**src/rtl/round_robin_arbiter_pkg.sv**
```systemverilog
// Shared definitions for the four-requester round-robin arbiter:
// FSM encodings, requester count and index/one-hot conversion.
package arb_defs;

    localparam int unsigned NUM_REQ = 4;
    localparam int unsigned IDX_W   = 2;

    typedef enum logic [1:0] {
        ST_IDLE  = 2'b00,
        ST_GRANT = 2'b01
    } state_e;

    localparam logic [NUM_REQ-1:0] ONEHOT_BASE = 4'b0001;

    function automatic logic [NUM_REQ-1:0] idx2onehot(input logic [IDX_W-1:0] idx);
        return ONEHOT_BASE << idx;
    endfunction

endpackage

```
**src/rtl/round_robin_arbiter_rr_pick4.sv**
```systemverilog
// Rotating-priority selector: first requester at or after ptr (mod 4).
// Purely combinational; outputs carry the _c marker.
module rr_pick4
    import arb_defs::*;
(
    input  logic [NUM_REQ-1:0] req_i,
    input  logic [IDX_W-1:0]   ptr_i,
    output logic [IDX_W-1:0]   idx_c_o,
    output logic               any_c_o
);

    logic [IDX_W-1:0] cand;

    // Walk from farthest to nearest so the candidate closest to ptr wins.
    always_comb begin
        idx_c_o = '0;
        any_c_o = 1'b0;
        cand    = '0;
        for (int k = NUM_REQ - 1; k >= 0; k--) begin
            cand = ptr_i + IDX_W'(k);
            if (req_i[cand]) begin
                idx_c_o = cand;
                any_c_o = 1'b1;
            end
        end
    end

endmodule

```
**src/rtl/round_robin_arbiter.sv**
```systemverilog
// Round-robin arbiter for four requesters with hold-while-requesting and
// quantum-based preemption; grant exported one-hot and as index + valid.
module round_robin_arbiter
    import arb_defs::*;
#(
    parameter int unsigned QUANTUM = 8,
    parameter int unsigned CW      = 8
) (
    input  logic               clock,
    input  logic               reset_b,
    input  logic [NUM_REQ-1:0] req_i,
    output logic [NUM_REQ-1:0] gnt_o,
    output logic [IDX_W-1:0]   gnt_id_o,
    output logic               gnt_valid_o
);

    state_e             state_q, state_d;
    logic [IDX_W-1:0]   owner_q, owner_d;
    logic [IDX_W-1:0]   ptr_q, ptr_d;
    logic [CW-1:0]      hold_q, hold_d;
    logic [NUM_REQ-1:0] gnt_d;
    logic [IDX_W-1:0]   gnt_id_d;
    logic               gnt_valid_d;

    logic [NUM_REQ-1:0] others;
    logic [IDX_W-1:0]   pick_idx, mpick_idx, new_owner;
    logic               pick_any, mpick_any, grant_new;

    assign others = req_i & ~idx2onehot(owner_q);

    rr_pick4 u_pick (
        .req_i   (req_i),
        .ptr_i   (ptr_q),
        .idx_c_o (pick_idx),
        .any_c_o (pick_any)
    );

    rr_pick4 u_pick_masked (
        .req_i   (others),
        .ptr_i   (ptr_q),
        .idx_c_o (mpick_idx),
        .any_c_o (mpick_any)
    );

    // Next-state: release takes precedence over quantum expiry.
    always_comb begin
        state_d     = state_q;
        owner_d     = owner_q;
        ptr_d       = ptr_q;
        hold_d      = hold_q;
        grant_new   = 1'b0;
        new_owner   = '0;
        gnt_d       = '0;
        gnt_id_d    = '0;
        gnt_valid_d = 1'b0;

        case (state_q)
            ST_IDLE: begin
                if (pick_any) begin
                    grant_new = 1'b1;
                    new_owner = pick_idx;
                end
            end
            ST_GRANT: begin
                if (!req_i[owner_q]) begin
                    if (pick_any) begin
                        grant_new = 1'b1;
                        new_owner = pick_idx;
                    end else begin
                        state_d = ST_IDLE;
                        hold_d  = '0;
                    end
                end else if (hold_q >= CW'(QUANTUM) && mpick_any) begin
                    grant_new = 1'b1;
                    new_owner = mpick_idx;
                end else if (hold_q < CW'(QUANTUM)) begin
                    hold_d = hold_q + CW'(1);
                end
            end
            default: begin
                state_d = ST_IDLE;
            end
        endcase

        if (grant_new) begin
            state_d = ST_GRANT;
            owner_d = new_owner;
            ptr_d   = new_owner + IDX_W'(1);
            hold_d  = CW'(1);
        end

        if (state_d == ST_GRANT) begin
            gnt_d       = idx2onehot(owner_d);
            gnt_id_d    = owner_d;
            gnt_valid_d = 1'b1;
        end
    end

    always_ff @(posedge clock or negedge reset_b) begin
        if (!reset_b) begin
            state_q     <= ST_IDLE;
            owner_q     <= '0;
            ptr_q       <= '0;
            hold_q      <= '0;
            gnt_o       <= '0;
            gnt_id_o    <= '0;
            gnt_valid_o <= 1'b0;
        end else begin
            state_q     <= state_d;
            owner_q     <= owner_d;
            ptr_q       <= ptr_d;
            hold_q      <= hold_d;
            gnt_o       <= gnt_d;
            gnt_id_o    <= gnt_id_d;
            gnt_valid_o <= gnt_valid_d;
        end
    end

endmodule

```
**config.mk**
```make
export PLATFORM = asap7
export DESIGN_NAME = round_robin_arbiter
export DESIGN_NICKNAME = d
export VERILOG_FILES = /design/src/rtl/round_robin_arbiter_pkg.sv /design/src/rtl/round_robin_arbiter_rr_pick4.sv /design/src/rtl/round_robin_arbiter.sv
export SDC_FILE = /design/constraint.sdc
export NUM_CORES = 1
export LEC_CHECK = 0
export BUFFER_PORTS_ARGS = -buffer_cell BUFx2_ASAP7_75t_R
export CORE_MARGIN = 1
export CORE_UTILIZATION = 50
export CORNER = BC
export DETAILED_ROUTE_END_ITERATION = 8
export GPL_ROUTABILITY_DRIVEN = 1
export GPL_TIMING_DRIVEN = 1
export PLACE_DENSITY = 0.71
export SLEW_MARGIN = 5
export SYNTH_ARGS = -nofsm -noshare
export SYNTH_HDL_FRONTEND = slang
export SYNTH_SLANG_ARGS = --single-unit
export TNS_END_PERCENT = 100
```
**constraint.sdc**
```tcl
# times in ps, capacitances in fF
create_clock -name clock -period 280 [get_ports clock]
set_clock_uncertainty 15 [all_clocks]
set_input_delay 14 -clock clock [delete_from_list [all_inputs] [get_ports clock]]
set_output_delay 14 -clock clock [all_outputs]
set_load 2 [all_outputs]
```
==> results.toml <==
[outcome]
status = "finished, final reports clean"

[clock_tree]
cts_tree = "done"
cts_setup_buffers = 0
cts_inserted_buffers = 3
htreeDepth = 1
clock_path_buffers = 2
clock_latency_ps = 35
root_buffer = "BUFx2"
path_clk_slew_ps = 28
cts_sinks = 19

[floorplanning]
std_cell_rows = 22
dieWidth_um = 8.044
dieArea_sq_um = 64.71
coreArea_sq_um = 35.60
io-pin-count = 13
die_h_um = 8.044
start_util_pct = 51.31

[global_routing]
grt_max_degree = 20
grt_pass1_wl_um = 539
grt_pass1_vias = 1254
grt_overflow_total = 0
grt.total_usage_pct = 6.291

[route]
initialDrtViolationCount = 22
wirelength_um = 309
routed_via_density = 6.219
drc = 0
final_antenna_net_count = 0
dr.pass1.iters = 2
num_vias = 1337
wl_per_cell_um = 1.437

[yosys]
synth_comb_area_leader = "compound AO/OA/AOI/OAI gates"
synth-async-reset-ratio_pct = 100.0
netlist_area_sq_um = 18.27
yosys_warnings = 1
synth_top_flop_cell = "DFFASRHQNx1"
synth-xor-area-share_pct = 0
synthAdderAreaFrac_pct = 0
ys_seq_area_share_pct = 39.43
ys_ff_latch = 19
ys_types = 31
synth-simple-area-share_pct = 23.46
synth_compound_area_share_pct = 27.85
syn_inst = 135
synth.avg_cell_area_sq_um = 0.1353

[sta]
fin_crit_ps = 266.3
rsz0062_at_grt = "no"
drv_slew = 0
max_freq_mhz = 3755
period_share_pct = 95.11
finalSetupTns_ps = 0
setup_viol = 0
tightest_slew_ps = 62.19
hold_violations = 0
slew_headroom_pct = 80.57

[place]
dp_cells = 206
dp_hpwl_um = 240.8
io_buffers = 12
gp_congestion = 0.4809

[critical_path]
cp-startpoint = "owner_q[1]"
endpoint = "gnt_o[3]"
reg2regPathDepth = 7
end_kind = "register"
critPathKind = "register to register"
cp_data_required_time_ps = 291
crit_path_start_kind = "register"
arrival_ps = 277
r2r_start = "owner_q[1]"
r2r_slack_ps = 14
rr_endpoint = "gnt_o[3]"
cp_max_fo = 8

[final_layout]
drive_gt1_share_pct = 32.75
finalNetCount = 178
synthToLayoutAreaGrowth_pct = 17.88
fin_cells = 215
fillers = 201
insertedDiodeCount = 0

[power_and_ir_drop]
vdd_ir_drop_max_mv = 6.801
p_leak_nw = 9.931
p_per_area_nw_per_um2 = 29290

[job]
max_cap_viol_count = 0

[hold_path]
min_path_type = "primary input to async pin"
-- layout make-up --
type                       count  area, sq um  share of cell area [%]
multi-input combinational     89        9.375                   43.53
sequential                    19        7.203                   33.45
timing repair buffer          22        1.677                   7.786
tap                           44        1.283                   5.958
inverter                      18       0.8602                   3.995
tie                           19       0.8311                   3.859
clock buffer                   3       0.2187                   1.016
clock inverter                 1      0.08748                  0.4062
-- power breakdown --
group	leakage, nW	internal [mW]	total, mW	switching, mW
registers	2.11	0.141	0.173	0.0318
logic	7.63	0.185	0.407	0.222
clock network	0.196	0.0169	0.0512	0.0343
-- stage by stage --
step | area [sq um] | setup slack [ps] | utilization [%] | hold slack, ps | power (mW)
finish | 21.53 | 13.69 | 60.48 | 1.178 | 0.6307
global route | 21.53 | 8.598 | 60.48 | 2.608 | 0.6559
CTS | 21.53 | 15.76 | 60.48 | 2.379 | 0.6324
detailed placement | 20.86 | 17.97 | 58.60 | 7.389 | 0.5815
global placement | 20.86 | 20.50 | 58.60 | 7.571 | 0.5765
floorplan | 19.06 | 20.78 | - | -17.90 | 0.5370
-- synth_stat cells, types with 2 or more instances --
cell          n  area share (%)
INVx1        14             3.4
DFFASRHQNx1  19              39
OAI21x1       6             3.8
BUFx6f        2             1.6
NAND2x1       7             3.4
AOI21x1       3             1.9
OA21x2        9             5.0
AO21x1       13             6.2
NOR3x1        3             2.6
AND2x2        6             2.9
OR4x1         4             2.2
OR3x1         3             1.4
OR2x2         3             1.4
BUFx2         4             1.6
OA211x2       5             3.2
AO221x1       3             2.4
INVx2         3            0.96
AOI211x1      2             1.9
NOR2x1        9             4.3
AO32x1        2             1.3
AND3x1        5             2.4
-- registers in the layout, indices dropped and copies added, names as in the netlist --
register and flops:
gnt_id_o 2, gnt_o 4, gnt_valid_o 1, hold_q 8
owner_q 2, ptr_q 2
-- how the worst min path moves through the flow --
stage             endpoint     from  cells after the start
3_5_place_dp      ptr_q[0]  reset_b                      1
6_report         hold_q[4]  reset_b                      4
2_1_floorplan  gnt_id_o[0]  reset_b                      0
3_3_place_gp      ptr_q[0]  reset_b                      1
5_1_grt          hold_q[6]  reset_b                      4
4_1_cts        gnt_id_o[1]  reset_b                      4
-- repair_timing --
action                                 in CTS  in global routing
hold buffers                                5                  0
endpoints found under the hold margin      20                  0
gates resized for setup                     0                  0
-- cell families after synthesis --
group	after synthesis
AOI/OAI and AO/OA	45
buffers and inverters	26
DFF	19
other	1
and+or+nand+nor	44
-- layer usage --
layer  vias up  wire [um]  GRT usage, %
M7           -          0             0
M6           0          0             0
M5           0          8         2.181
M4           8         21         1.699
M3          61        166         13.54
M2         750        113         13.22
M1         518          -             -
-- critical path, stage by stage (launching register included) --
cell and delay [ps]:
DFFASRHQNx1 66, NAND2x1 9, OA211x2 32, OR4x1 36, OR4x1 32, OA211x2 39
NOR2x2 11, AND2x4 15
-- cell usage in the layout, fill, tap and decap left out, types with 2 or more instances in the layout --
cell         synthesis  routed
OA21x2               9       9
OR4x1                4       4
NAND2x1              7       7
DFFASRHQNx1         19      19
INVx2                3       3
BUFx2                4      20
BUFx3                1       5
AO21x1              13      13
AOI21x1              3       3
TIEHIx1              1      19
AND2x2               6       6
OA211x2              5       5
INVx1               14      14
NOR3x1               3       3
AO32x1               2       2
OR2x2                3       3
OR3x1                3       3
AO221x1              3       3
AOI211x1             2       2
NOR2x1               9       9
OAI21x1              6       6
AND3x1               5       5
Power figures use the tool's default switching activity.
